### config.mk
export PLATFORM = ihp-sg13g2
export DESIGN_NAME = matmul_engine_flat
export DESIGN_NICKNAME = d
export VERILOG_FILES = /design/src/rtl/matmul_engine_if.sv /design/src/rtl/matmul_engine.sv /design/src/flat_wrapper.sv
export SDC_FILE = /design/constraint.sdc
export NUM_CORES = 1
export LEC_CHECK = 0
export ABC_AREA = 1
export BUFFER_PORTS_ARGS = -buffer_cell sg13g2_buf_4
export CORE_MARGIN = 20
export CORE_UTILIZATION = 61
export CTS_CLUSTER_SIZE = 7
export DETAILED_ROUTE_END_ITERATION = 16
export HOLD_SLACK_MARGIN = 0.02
export PLACE_DENSITY = 0.82
export SLEW_MARGIN = 20
export SYNTH_ARGS = -nofsm -noshare
export SYNTH_HDL_FRONTEND = slang
export SYNTH_SLANG_ARGS = --single-unit
### constraint.sdc
create_clock -name clk -period 2.6 [get_ports clk]
set_input_delay 0 -clock clk [delete_from_list [all_inputs] [get_ports clk]]
set_output_delay 0 -clock clk [all_outputs]
set_load 0.02 [all_outputs]
### src/rtl/matmul_engine_if.sv
// Memory-master bus of the matrix-multiply engine: one request channel shared by
// operand reads and result writes, with a one-cycle read-data return.
interface matmul_engine_if #(
  parameter int unsigned DATA_W = 8,
  parameter int unsigned ACC_W  = 24,
  parameter int unsigned ADDR_W = 16
);
  logic [ADDR_W-1:0] mem_addr;
  logic              mem_rd_en;
  logic              mem_wr_en;
  logic [ACC_W-1:0]  mem_wdata;
  logic              mem_ready;
  logic [DATA_W-1:0] mem_rdata;

  modport master (
    output mem_addr, mem_rd_en, mem_wr_en, mem_wdata,
    input  mem_ready, mem_rdata
  );

  modport slave (
    input  mem_addr, mem_rd_en, mem_wr_en, mem_wdata,
    output mem_ready, mem_rdata
  );
endinterface

### src/rtl/matmul_engine.sv
// Matrix-multiply coprocessor: C = A x B with runtime X/Y/Z, operands fetched from
// and results written to data memory through a ready-qualified request bus.
module matmul_engine #(
  parameter int unsigned DATA_W = 8,
  parameter int unsigned ACC_W  = 24,
  parameter int unsigned ADDR_W = 16,
  parameter int unsigned DIM_W  = 8
)(
  input  logic              clk,
  input  logic              rst,
  input  logic              start,
  input  logic [DIM_W-1:0]  dim_x,
  input  logic [DIM_W-1:0]  dim_y,
  input  logic [DIM_W-1:0]  dim_z,
  input  logic [ADDR_W-1:0] a_base,
  input  logic [ADDR_W-1:0] b_base,
  input  logic [ADDR_W-1:0] c_base,
  output logic              busy,
  output logic              done,
  output logic              err,
  matmul_engine_if.master   mem
);

  typedef enum logic [2:0] {
    S_IDLE, S_RD_A, S_RD_B, S_MAC, S_WRITE, S_DONE
  } state_t;

  state_t             r_state;
  logic [DIM_W-1:0]   r_dim_x, r_dim_y, r_dim_z;
  logic [DIM_W-1:0]   r_i, r_j, r_k;
  logic [ADDR_W-1:0]  r_b_base;
  logic [ADDR_W-1:0]  r_a_row, r_a_ptr;
  logic [ADDR_W-1:0]  r_b_col, r_b_ptr;
  logic [ADDR_W-1:0]  r_c_ptr;
  logic [DATA_W-1:0]  r_a_reg;
  logic               r_b_first;
  logic [ACC_W-1:0]   r_acc;
  logic               r_err;

  logic [2*DATA_W-1:0] w_prod;
  logic [ADDR_W-1:0]   w_next_a_row;
  logic                w_j_last, w_k_last, w_i_last, w_zero_dim;

  assign w_prod       = {{DATA_W{1'b0}}, r_a_reg} * {{DATA_W{1'b0}}, mem.mem_rdata};
  assign w_next_a_row = r_a_row + ADDR_W'(r_dim_y);
  assign w_j_last     = (r_j == r_dim_y - DIM_W'(1));
  assign w_k_last     = (r_k == r_dim_z - DIM_W'(1));
  assign w_i_last     = (r_i == r_dim_x - DIM_W'(1));
  assign w_zero_dim   = (dim_x == '0) || (dim_y == '0) || (dim_z == '0);

  // Row pointer steps by Y per C row, column pointer by 1 per C column; the read
  // pointers then walk along A's row (+1) and down B's column (+Z) without multipliers.
  always_ff @(posedge clk or negedge rst) begin
    if (!rst) begin
      r_state   <= S_IDLE;
      r_dim_x   <= '0;
      r_dim_y   <= '0;
      r_dim_z   <= '0;
      r_i       <= '0;
      r_j       <= '0;
      r_k       <= '0;
      r_b_base  <= '0;
      r_a_row   <= '0;
      r_a_ptr   <= '0;
      r_b_col   <= '0;
      r_b_ptr   <= '0;
      r_c_ptr   <= '0;
      r_a_reg   <= '0;
      r_b_first <= 1'b0;
      r_acc     <= '0;
      r_err     <= 1'b0;
    end else begin
      case (r_state)
        S_IDLE: begin
          if (start) begin
            r_dim_x  <= dim_x;
            r_dim_y  <= dim_y;
            r_dim_z  <= dim_z;
            r_i      <= '0;
            r_j      <= '0;
            r_k      <= '0;
            r_b_base <= b_base;
            r_a_row  <= a_base;
            r_a_ptr  <= a_base;
            r_b_col  <= b_base;
            r_b_ptr  <= b_base;
            r_c_ptr  <= c_base;
            r_acc    <= '0;
            r_err    <= w_zero_dim;
            r_state  <= w_zero_dim ? S_DONE : S_RD_A;
          end
        end
        S_RD_A: begin
          if (mem.mem_ready) begin
            r_b_first <= 1'b1;
            r_state   <= S_RD_B;
          end
        end
        S_RD_B: begin
          // A's data returns only in the first RD_B cycle; later stall cycles must not overwrite it.
          if (r_b_first) begin
            r_a_reg   <= mem.mem_rdata;
            r_b_first <= 1'b0;
          end
          if (mem.mem_ready) r_state <= S_MAC;
        end
        S_MAC: begin
          r_acc <= r_acc + ACC_W'(w_prod);
          if (w_j_last) begin
            r_state <= S_WRITE;
          end else begin
            r_j     <= r_j + DIM_W'(1);
            r_a_ptr <= r_a_ptr + ADDR_W'(1);
            r_b_ptr <= r_b_ptr + ADDR_W'(r_dim_z);
            r_state <= S_RD_A;
          end
        end
        S_WRITE: begin
          if (mem.mem_ready) begin
            r_acc   <= '0;
            r_j     <= '0;
            r_c_ptr <= r_c_ptr + ADDR_W'(1);
            if (w_k_last) begin
              r_k     <= '0;
              r_b_col <= r_b_base;
              r_b_ptr <= r_b_base;
              r_a_row <= w_next_a_row;
              r_a_ptr <= w_next_a_row;
              if (w_i_last) begin
                r_state <= S_DONE;
              end else begin
                r_i     <= r_i + DIM_W'(1);
                r_state <= S_RD_A;
              end
            end else begin
              r_k     <= r_k + DIM_W'(1);
              r_b_col <= r_b_col + ADDR_W'(1);
              r_b_ptr <= r_b_col + ADDR_W'(1);
              r_a_ptr <= r_a_row;
              r_state <= S_RD_A;
            end
          end
        end
        S_DONE:  r_state <= S_IDLE;
        default: r_state <= S_IDLE;
      endcase
    end
  end

  always_comb begin
    mem.mem_rd_en = 1'b0;
    mem.mem_wr_en = 1'b0;
    mem.mem_addr  = '0;
    mem.mem_wdata = '0;
    case (r_state)
      S_RD_A: begin
        mem.mem_rd_en = 1'b1;
        mem.mem_addr  = r_a_ptr;
      end
      S_RD_B: begin
        mem.mem_rd_en = 1'b1;
        mem.mem_addr  = r_b_ptr;
      end
      S_WRITE: begin
        mem.mem_wr_en = 1'b1;
        mem.mem_addr  = r_c_ptr;
        mem.mem_wdata = r_acc;
      end
      default: ;
    endcase
  end

  assign busy = (r_state != S_IDLE);
  assign done = (r_state == S_DONE);
  assign err  = r_err;

endmodule

### src/flat_wrapper.sv
// flat-port wrapper written by rule: the top's interface ports become plain ports
module matmul_engine_flat 
#(
  parameter int unsigned DATA_W = 8,
  parameter int unsigned ACC_W  = 24,
  parameter int unsigned ADDR_W = 16,
  parameter int unsigned DIM_W  = 8
)
  (clk, rst, start, dim_x, dim_y, dim_z, a_base, b_base, c_base, busy, done, err, mem_mem_addr, mem_mem_rd_en, mem_mem_wr_en, mem_mem_wdata, mem_mem_ready, mem_mem_rdata);
  matmul_engine_if #(.DATA_W(DATA_W), .ACC_W(ACC_W), .ADDR_W(ADDR_W)) mem_i ();
  input  logic clk;
  input  logic rst;
  input  logic start;
  input  logic [DIM_W-1:0] dim_x;
  input  logic [DIM_W-1:0] dim_y;
  input  logic [DIM_W-1:0] dim_z;
  input  logic [ADDR_W-1:0] a_base;
  input  logic [ADDR_W-1:0] b_base;
  input  logic [ADDR_W-1:0] c_base;
  output logic busy;
  output logic done;
  output logic err;
  output wire logic [$bits(mem_i.mem_addr)-1:0] mem_mem_addr;
  output wire logic [$bits(mem_i.mem_rd_en)-1:0] mem_mem_rd_en;
  output wire logic [$bits(mem_i.mem_wr_en)-1:0] mem_mem_wr_en;
  output wire logic [$bits(mem_i.mem_wdata)-1:0] mem_mem_wdata;
  input wire logic [$bits(mem_i.mem_ready)-1:0] mem_mem_ready;
  input wire logic [$bits(mem_i.mem_rdata)-1:0] mem_mem_rdata;
  assign mem_mem_addr = mem_i.mem_addr;
  assign mem_mem_rd_en = mem_i.mem_rd_en;
  assign mem_mem_wr_en = mem_i.mem_wr_en;
  assign mem_mem_wdata = mem_i.mem_wdata;
  assign mem_i.mem_ready = mem_mem_ready;
  assign mem_i.mem_rdata = mem_mem_rdata;
  matmul_engine #(.DATA_W(DATA_W), .ACC_W(ACC_W), .ADDR_W(ADDR_W), .DIM_W(DIM_W)) u_core (.clk(clk), .rst(rst), .start(start), .dim_x(dim_x), .dim_y(dim_y), .dim_z(dim_z), .a_base(a_base), .b_base(b_base), .c_base(c_base), .busy(busy), .done(done), .err(err), .mem(mem_i));
endmodule
=== Yosys cells after proc, flatten, opt, wreduce, memory -nomap -nowiden ===
Index checks and enable logic that the tools add are counted.

* Bits in registers: 181
* Input bits: 84
* Logic and storage cells: 108

* $add $sub $neg: 12
* Multiply operators: 1
* Equal/unequal tests: 15
* Muxes and demuxes: 44
* Reductions and logical operators: 19

{| class="wikitable"
|+ Operator list
! cell !! number
|-
| 16-bit two-way mux || 10
|-
| 16-bit case mux with 3 select lines || 3
|-
| 16-bit case mux with 2 select lines || 3
|-
| 24-bit two-way mux || 3
|-
| 24-bit case mux with 3 select lines || 1
|-
| 8-bit two-way mux || 8
|-
| 16-bit by 1-bit adder with 16-bit output, second input constant || 3
|-
| 16-bit by 8-bit adder with 16-bit output || 2
|-
| 8-bit case mux with 2 select lines || 2
|-
| 24-bit by 16-bit adder with 24-bit output || 1
|-
| 8-bit by 1-bit adder with 8-bit output, second input constant || 3
|-
| 8-bit == test || 3
|-
| 8-bit zero test || 3
|-
| 3-bit two-way mux || 8
|-
| 8-bit case mux with 3 select lines || 1
|-
| 8-bit by 1-bit subtractor with 8-bit output, second input constant || 3
|-
| 8-bit by 8-bit multiplier with 16-bit output || 1
|-
| 3-bit case mux with 5 select lines || 1
|-
| 2-bit != test, second input constant || 6
|-
| 4-bit AND reduction || 2
|-
| 3-bit by 2-bit == test with 1-bit output, second input constant || 2
|-
| 3-bit == test, second input constant || 2
|-
| 2-bit AND reduction || 3
|-
| 3-bit AND reduction || 2
|-
| other kinds (10) || 15
|}

=== Depth between registers and ports, before layout ===
Gate-level depths: netlist of run 1.

* Word-level depth: 6
* Mapped depth: 34
* Depth with buffers taken out: 33

=== Worst setup path before layout of run 1 ===
No wires, ideal clock.

* Path kind: register -> register
* Start point: reg u_core.r_a_reg[1]
* End point: reg u_core.r_acc[23]
* Data arrival time: 2.252 ns
* Required time: 2.479 ns
* Slack: 0.227 ns
* Stages on the path, launching flop included: 29
* Path buffers: 1
* Clock period less this slack: 2.373 ns
* Cell sequence: dfrbpq_1 buf_16 nand2_2 xnor2_1 xnor2_1 xnor2_1 xnor2_1 nand2_2 nand3_1 nand2_2 nand2b_2 nand2_2 nand2b_2 nand2_2 nand2_1 inv_2 nor2_2 nand3_1 nand2_2 nand3_1 nand2_2 nand2_2 nand2_2 nand2_2 nand2_1 nand4_1 nor3_2 nor2b_1 nor2_1

* Cells in the longest elaborated chain, start to end: 3

{| class="wikitable"
|+ Ends and longest elaborated chain
! item !! line !! text
|-
| start: declaration || matmul_engine.sv:35 || <nowiki>logic [DATA_W-1:0] r_a_reg;</nowiki>
|-
| start signal: assignment || matmul_engine.sv:102 || <nowiki>r_a_reg <= mem.mem_rdata;</nowiki>
|-
| 8-bit by 8-bit multiplier with 16-bit output || matmul_engine.sv:44 || <nowiki>assign w_prod = {{DATA_W{1'b0}}, r_a_reg} * {{DATA_W{1'b0}}, mem.mem_rdata};</nowiki>
|-
| 24-bit by 16-bit adder with 24-bit output || matmul_engine.sv:108 || <nowiki>r_acc <= r_acc + ACC_W'(w_prod);</nowiki>
|-
| 24-bit case mux with 3 select lines || matmul_engine.sv:73 || <nowiki>case (r_state)</nowiki>
|-
| end signal: assignment || matmul_engine.sv:108 ||
|-
| end: declaration || matmul_engine.sv:37 || <nowiki>logic [ACC_W-1:0] r_acc;</nowiki>
|}

No other way between the ends.
A chain may end at the register's enable or synchronous reset.

=== Worst setup path in the final report of run 1 ===
* Start point: reg u_core.r_a_reg[2]
* End point: reg u_core.r_acc[23]

Same word-level chain as after synthesis.

==> results of run 1 <==
-- layer usage --
metal / vias to the layer above / part of all wire, % / GRT usage, %
Metal1: 7215 / - / -
Metal2: 6524 / 50 / 33.5
Metal3: 849 / 39 / 18.1
Metal4: 7 / 10 / 1.98
Metal5: - / 0.056 / 0
-- what timing repair did --
action | CTS | global route
hold endpoints to repair | 141 | 0
pin swaps | 27 | 31
endpoints found under the setup margin | 13 | 38
hold buffers | 82 | 0
resized for setup | 18 | 52
setup buffers | 65 | 35
-- report_power, final --
| group | total [uW] | internal [uW] | switching [uW] |
|---|---|---|---|
| Combinational | 10100 | 4080 | 5970 |
| Sequential | 5950 | 5370 | 581 |
| Clock | 2790 | 1840 | 951 |
| Total | 18800 | 11300 | 7500 |
-- through the flow --
step                      total power [uW]  cells  cell area [sq um]
after floorplan                      12800   1965              24800
after global placement               14400   2135              26700
after detailed placement             14800   2135              26700
after CTS                            18300   2342              30200
after global routing                 20000   2367              30600
final                                18800   2367              30600
-- cells in the mapped netlist, types with 15 or more instances --
cell	count	area, sq um
nand2b_1	35	318
nand2_2	63	686
nand3_1	89	807
inv_1	274	1490
a21o_1	15	191
xor2_1	36	523
xnor2_1	112	1630
buf_1	78	566
nand2_1	330	2400
nor3_1	25	227
mux2_1	24	435
o21ai_1	154	1400
nor2_1	203	1470
dfrbpq_1	181	8870
a21oi_1	124	1120
a22oi_1	68	738
nor2b_1	35	318
-- worst paths after layout --
check / from / to / depth (start not counted)
setup / recovery: u_core.r_a_reg[2] / u_core.r_acc[23] / 27
hold / removal: mem_mem_rdata[0] / u_core.r_acc[1] / 5
setup reg to reg: u_core.r_a_reg[2] / u_core.r_acc[23] / 27
hold reg to reg: u_core.r_acc[7] / u_core.r_acc[7] / 2
max in group asynchronous: rst / u_core.r_a_row[13] / 6
min in group asynchronous: rst / u_core.r_dim_y[5] / 2
-- cell type report --
class | instances | area share [%]
clock inverter | 11 | 0.196
multi-input combinational | 1396 | 44.2
clock buffer | 49 | 4.92
timing repair buffer | 445 | 16.4
inverter | 285 | 5.19
sequential | 181 | 29.1
-- cell families after synthesis --
kind of cell / count (synthesis)
AO/OA/AOI/OAI: 381
XOR/XNOR: 148
buffers and inverters: 388
flip-flops: 181
multiplexers: 24
AND/OR/NAND/NOR: 843
-- tightest hold or removal path: stages --
cell and delay, ns:
buf_4 0.09, inv_1 0.06, nor3_1 0.06, o21ai_1 0.11, o21ai_1 0.06
==> flow_summary.ini, run 1 <==
[critical_path]
end_kind = flip-flop
path_class = reg2reg
r2r_setup_slack_ns = -0.25
critPathTopFamily = simple AND/OR/NAND/NOR gates
critPathArrivalTime_ns = 3.11
cp_slowest_cell = xnor2_1
max_stage_delay_ns = 0.20
crit_buf_inv = 4
critPathRequiredTime_ns = 2.85
timing.critical_path.mode_cell = nand2_2
worstPathMaxFanout = 6
cp-start-kind = flip-flop

[timing]
drv_fanout = 1
max_freq_mhz = 351
tightest_slew_ns = 0.522
rsz0062_at_grt = yes
whs_ns = 0.0622
tns_ns = -1.86
finalHoldViolCount = 0
report.final.setup_viol = 12
period_minus_slack_ns = 2.85
maxSlewViolCount = 0
worst_slack_ns = -0.251
maxSlewHeadroom_pct = 79.2
fin_crit_sh_pct = 110
clock_skew_ns = 0.00916

[cells_and_area]
nFillCells = 1623
area_growth_pct = 23.3
largest_reg_flops = 24
regArea_sq_mm = 0.00888
drive_gt1_share_pct = 15.5
multiInputGateArea_sq_mm = 0.0135
final_cell_mix = nand2_1 (313), inv_1 (277), buf_1 (214)
fin_util_pct = 77.3
final_common_cell = nand2_1
diodes = 0
fin_nets = 2442
largest-register = u_core.r_acc

[route]
wl_metal2_um = 29700
wl_um = 58900
dr.pass1.iters = 5
wl_metal3_um = 23000
viasPerCell = 6.17
wire_per_inst_um = 24.9
drtAntennaViolNets = 0
drt_iter0_markers = 981
route.detailed.drc = 0
vias = 14595
wl_metal4_um = 6180

[power_and_ir_drop]
power_density_mw_per_mm2 = 615
ir_worst_vdd_mv = 22.9
power_leakage_uw = 0.815

[logic_synthesis]
netlist_instances = 1965
yosys.area_share.simple_pct = 28.1
synth_comb_area_leader = simple AND/OR/NAND/NOR gates
avgSynthCellArea_sq_um = 12.6
synthFlopType = dfrbpq_1
synth-compound-area-share_pct = 15.1
synth_cell_types = 36
synth_xor_xnor_area_share_pct = 8.67
yosysSeqAreaShare_pct = 35.8
yosysWarnings = 1
synth_area_sq_mm = 0.0248
synthMuxAreaShare_pct = 1.76
ys_seq_elements = 181
syn-num-nets = 2049

[grt]
grt_pass1_wl_um = 89300
grt-ovfl-total = 0
gr-usage-all-layers_pct = 12.9
antenna_found_initial = 0
first_global_vias = 13492
grt_max_degree = 17

[placed_design]
place_ws_ns = -0.122
port_buffers = 128
dp_hpwl_um = 42900
gp_congestion = 0.517

[die]
die_h_um = 242
core-area_sq_mm = 0.0395
io-pin-count = 129
start_util_pct = 62.7
num_rows = 52
n_tap_cell = 0
die-area_sq_mm = 0.0583
chipWidth_um = 242

[clock_tree]
clock_sinks = 181
htree_levels = 5
clk_pin_slew_ns = 0.03
clk_latency_ns = 0.38
cts_buffer_depth = 3
cts_buffers = 49
cts_tree = built
root_buffer = buf_8

[status]
status = finished, violations left
violations = fanout limit, setup timing

[job]
maxCapViolCount = 0

[worst_hold_path]
min_path_type = in2reg
(Power assumes the default switching activity.)
==> run 2: changes to the inputs <==
==> constraint.sdc (replaced) <==
create_clock -name clk -period 2.6 [get_ports clk]
set_input_delay 0.26 -clock clk [delete_from_list [all_inputs] [get_ports clk]]
set_output_delay 0.26 -clock clk [all_outputs]
set_load 0.02 [all_outputs]
==> run 2 against run 1 <==
Utilization decreased by 2.7 points. The run still ends with fanout limit, setup timing unresolved. Largest cell class unchanged. Setup slack better by 0.048 ns. Critical endpoint unchanged. Non-clock buffer count decreased by 53. Global-route usage down 0.55 points. Routed wire length is 4.4% lower. Register-to-register slack improved by 0.05 ns.
==> flow_summary.ini, run 2 (synthesis gave the netlist of run 1 again) <==
[cells_and_area]
diodes = 0
largest-register = u_core.r_acc
largest_reg_flops = 24
final_cell_mix = nand2_1 (310), inv_1 (277), buf_1 (238)
drive_gt1_share_pct = 16.2
regArea_sq_mm = 0.00888
area_growth_pct = 19.0
multiInputGateArea_sq_mm = 0.0135
fin_nets = 2389
nFillCells = 1747
final_common_cell = nand2_1

[timing]
rsz0062_at_grt = yes
clock_skew_ns = 0.00762
whs_ns = 0.0604
period_minus_slack_ns = 2.80
worst_slack_ns = -0.203
tightest_slew_ns = 0.494
finalHoldViolCount = 0
maxSlewViolCount = 0
report.final.setup_viol = 9
fin_crit_sh_pct = 108
max_freq_mhz = 357
maxSlewHeadroom_pct = 80.3
drv_fanout = 1

[route]
wl_um = 56300
viasPerCell = 6.14
drt_iter0_markers = 982
wl_metal2_um = 29500
drtAntennaViolNets = 0
vias = 14200
route.detailed.drc = 0
top_layer = Metal5
wire_per_inst_um = 24.3
dr.pass1.iters = 4
wl_metal3_um = 22700
wl_metal4_um = 4100

[critical_path]
rr_endpoint = u_core.r_acc[23]
r2r_cells = 26
worstPathMaxFanout = 4
cp-start-kind = flip-flop
critPathArrivalTime_ns = 3.05
rr_startpoint = u_core.r_a_reg[2]
cp-startpoint = u_core.r_a_reg[2]
critPathRequiredTime_ns = 2.85
path_class = reg2reg
cp-endpoint = u_core.r_acc[23]
end_kind = flip-flop
r2r_setup_slack_ns = -0.20

[die]
core-area_sq_mm = 0.0395
io-pin-count = 129
n_tap_cell = 0
start_util_pct = 62.7
die_h_um = 242
chipWidth_um = 242
die-area_sq_mm = 0.0583
num_rows = 52

[status]
status = finished, violations left
violations = fanout limit, setup timing

[grt]
antenna_found_initial = 0
first_global_vias = 13451
grt_max_degree = 17
grt_pass1_wl_um = 86400
grt-ovfl-total = 0
gr-usage-all-layers_pct = 12.4

[clock_tree]
cts_hold_buf = 0
root_buffer = buf_8
clk_pin_slew_ns = 0.03
htree_levels = 5
clock_sinks = 181
cts_tree = built
cts_buffers = 49
cts_buffer_depth = 3
clk_latency_ns = 0.37

[power_and_ir_drop]
internal_power_uw = 11500
power_leakage_uw = 0.848
ir_worst_vdd_mv = 22.1
seq_power_share_pct = 31.2
power_density_mw_per_mm2 = 645
switching_share_pct = 39.7
p_sw_uw = 7540
power_frac_comb_pct = 54.3
power.share.clock_pct = 14.5

[placed_design]
place_ws_ns = -0.181
port_buffers = 128
gp_congestion = 0.519
dp_hpwl_um = 44000

[worst_hold_path]
min_path_type = in2reg

[job]
maxCapViolCount = 0
-- run 2: critical path, cell delays in order (launching register included) --
cell and delay, ns:
dfrbpq_2 0.22, buf_8 0.09, nand2_2 0.06, o21ai_1 0.18, xnor2_1 0.21, xor2_1 0.20
nand2b_2 0.08, nand3_1 0.07, a21oi_2 0.08, o21ai_1 0.12, nand2_1 0.09, o21ai_1 0.16
nand2_2 0.09, nand2_2 0.05, nand3_1 0.12, nand2_2 0.06, nand3_1 0.10, nand2_2 0.06
nand2_2 0.05, nand2_2 0.04, nand2_2 0.08, nand2_2 0.05, nand4_1 0.12, buf_2 0.13
nor3_2 0.08, nor2b_1 0.05, nor2_1 0.06
-- run 2: metrics by stage --
stage | utilization [%] | instance area, sq um | std cells | setup TNS [ns] | total power (uW)
6_report | 74.6 | 29500 | 2314 | -1.19 | 19000
5_1_grt | 74.6 | 29500 | 2314 | -3.89 | 20200
4_1_cts | 73.5 | 29100 | 2290 | -0.225 | 18400
3_5_place_dp | 68.8 | 27200 | 2200 | -1.01 | 15300
3_3_place_gp | 68.8 | 27200 | 2200 | -0.127 | 14900
2_1_floorplan | - | 24800 | 1965 | 0 | 12800
-- run 2: what timing repair did --
action | in CTS | in global routing
resized for setup | 17 | 60
pin swaps | 27 | 51
setup endpoints to repair | 14 | 42
setup buffers | 30 | 28
endpoints found under the hold margin | 0 | 0
-- run 2: cell type report --
class | instances | share of cell area [%]
Timing Repair Buffer | 392 | 13.4
Clock buffer | 49 | 5.10
Sequential cell | 181 | 30.1
Clock inverter | 11 | 0.203
Multi-Input combinational cell | 1396 | 45.8
Inverter | 285 | 5.38
-- run 2: worst min-delay path by stage --
stage	end	cells after the start	slack, ns	startpoint
global placement	u_core.r_c_ptr[1]	2	0.29	u_core.r_c_ptr[1]
global route	u_core.r_dim_y[0]	3	0.03	dim_y[0]
detailed placement	u_core.r_c_ptr[1]	2	0.30	u_core.r_c_ptr[1]
floorplan	u_core.r_c_ptr[1]	2	0.27	u_core.r_c_ptr[1]
CTS	u_core.r_dim_y[0]	3	0.03	dim_y[0]
finish	u_core.r_b_base[2]	3	0.06	b_base[2]
-- run 2: power by group through the flow --
stage | Clock (uW) | Sequential, uW | Combinational, uW
after floorplan | 0 | 5670 | 7110
final | 2760 | 5940 | 10300
after CTS | 2760 | 5930 | 9720
after detailed placement | 0 | 5950 | 9340
after global routing | 2890 | 6020 | 11300
after global placement | 0 | 5900 | 8980
-- run 2: routing by layer --
| metal | up-vias | global-route usage (%) |
|---|---|---|
| Metal1 | 7120 | - |
| Metal4 | 12 | 0.382 |
| Metal3 | 658 | 18.2 |
| Metal5 | - | 0 |
| Metal2 | 6410 | 32.5 |
==> run 3: changes to the inputs <==
Settings changed: PLACE_DENSITY 0.82 to unset, PLACE_DENSITY_LB_ADDON set to 0.3.
==> run 3 against run 2 <==
The run still ends with fanout limit, setup timing unresolved. Sequential share of layout area decreased by 0.30 points. Highest routed layer unchanged. Utilization rose by 0.79 points. Final cell count up 1.3%. First-iteration DRC count rose by 12%. Sequential cell count stayed put. Sequential power barely moved. Die area is the same. Critical endpoint unchanged. Largest power group unchanged. Via count increased by 1.6%. Setup slack got worse by 0.045 ns. Fmax fell by 1.6%. Critical path depth increased by 6. Register-to-register slack lost 0.04 ns.
==> flow_summary.ini, run 3 (synthesis gave the netlist of run 1 again) <==
[critical_path]
rr_endpoint = u_core.r_acc[23]
path_class = reg2reg
crit_buf_inv = 5
end_kind = flip-flop
cp-start-kind = flip-flop
worstPathMaxFanout = 4
max_stage_delay_ns = 0.22
cp_slowest_cell = dfrbpq_2
critPathTopFamily = simple AND/OR/NAND/NOR gates
timing.critical_path.mode_cell = nand2_2
critPathRequiredTime_ns = 2.85
rr_startpoint = u_core.r_a_reg[3]
r2r_setup_slack_ns = -0.25
critPathArrivalTime_ns = 3.10
r2r_cells = 32

[timing]
tightest_slew_ns = 0.468
clock_skew_ns = 0.00649
maxSlewHeadroom_pct = 81.3
finalHoldViolCount = 0
tns_ns = -1.80
period_minus_slack_ns = 2.85
drv_fanout = 1
rsz0062_at_grt = yes
worst_slack_ns = -0.248
report.final.setup_viol = 10
fin_crit_sh_pct = 110
maxSlewViolCount = 0
max_freq_mhz = 351

[die]
start_util_pct = 62.7
core-area_sq_mm = 0.0395
chipWidth_um = 242
io-pin-count = 129
die-area_sq_mm = 0.0583
n_tap_cell = 0
num_rows = 52
die_h_um = 242

[job]
maxCapViolCount = 0

[cells_and_area]
largest-register = u_core.r_acc
diodes = 0
fin_util_pct = 75.4
final_cell_mix = nand2_1 (303), inv_1 (278), buf_1 (260)
nFillCells = 1747
drive_gt1_share_pct = 17.3
largest_reg_flops = 24
final_common_cell = nand2_1
fin_nets = 2419
area_growth_pct = 20.3

[clock_tree]
root_buffer = buf_8
htree_levels = 5
cts_tree = built
clk_pin_slew_ns = 0.03
clock_sinks = 181
clk_latency_ns = 0.37
cts_buffers = 49
cts_buffer_depth = 3

[route]
route.detailed.drc = 0
drtAntennaViolNets = 0
viasPerCell = 6.15
wire_per_inst_um = 24.7
drt_iter0_markers = 1097
vias = 14421
dr.pass1.iters = 5
wl_um = 57800

[grt]
grt-ovfl-total = 0
gr-usage-all-layers_pct = 12.8
first_global_vias = 13911
antenna_found_initial = 0
grt_max_degree = 17
metal2_usage_pct = 33.7
grt_util_metal3_pct = 18.2
top_usage_layer = Metal2
grt_pass1_wl_um = 89700
metal4_usage_pct = 1.29

[worst_hold_path]
whs_path_depth = 3
min_path_type = in2reg
min_from = dim_x[4]
hold_end = u_core.r_dim_x[4]

[placed_design]
gp_congestion = 0.532
port_buffers = 128
dp_hpwl_um = 44700
place_ws_ns = -0.272

[status]
violations = fanout limit, setup timing
status = finished, violations left

[power_and_ir_drop]
ir_worst_vdd_mv = 16.2
power_density_mw_per_mm2 = 660
power_leakage_uw = 0.826
==> run 3: worst max-delay path by stage <==
| stage | startpoint | endpoint | cells past startpoint |
|---|---|---|---|
| after global routing | u_core.r_a_reg[3] | u_core.r_acc[23] | 32 |
| after floorplan | mem_mem_rdata[7] | u_core.r_acc[23] | 23 |
| after global placement | mem_mem_rdata[0] | u_core.r_acc[23] | 28 |
| after detailed placement | mem_mem_rdata[3] | u_core.r_acc[23] | 30 |
| after CTS | u_core.r_a_reg[3] | u_core.r_acc[23] | 28 |
| final | u_core.r_a_reg[3] | u_core.r_acc[23] | 32 |
==> run 3: layer usage <==
layer	vias to the layer above	routed length [um]
Metal4	4	4950
Metal1	7164	-
Metal5	-	34
Metal3	710	22800
Metal2	6543	30100
==> run 3: timing repair <==
action / CTS / global route
setup endpoints to repair: 13 / 32
setup buffers: 55 / 35
resized for setup: 37 / 73
pin swaps: 42 / 65
hold endpoints to repair: 0 / 0
hold buffers: 0 / 0
==> run 3: stage by stage <==
stage	cells	instance area, sq um	hold slack, ns	total power, uW
global route	2344	29800	0.0243	21000
detailed placement	2216	27300	0.289	15500
finish	2344	29800	0.0596	19700
CTS	2331	29400	0.0259	19000
global placement	2216	27300	0.287	15000
floorplan	1965	24800	0.272	12800
==> run 3: where the power goes <==
part	switching [uW]	internal, uW
Clock	914	1840
Combinational	6390	4570
Sequential	574	5370
Total	7880	11800
==> run 3: area by class of cell <==
class / instances / area (sq um) / area share, %
Sequential cell: 181 / 8890 / 29.8
Timing Repair Buffer: 422 / 4180 / 14.0
Inverter: 285 / 1580 / 5.31
Clock buffer: 49 / 1500 / 5.05
Multi-Input combinational cell: 1396 / 13600 / 45.6
Clock inverter: 11 / 59.9 / 0.201
==> run 3: worst register-to-register path: cells and delay by family, from the launching register on <==
family / cells / stage delay [ns]
buffers and inverters: 5 / 0.51
and+or+nand+nor: 26 / 1.90
xor gates and xnor gates: 1 / 0.10
DFF: 1 / 0.22
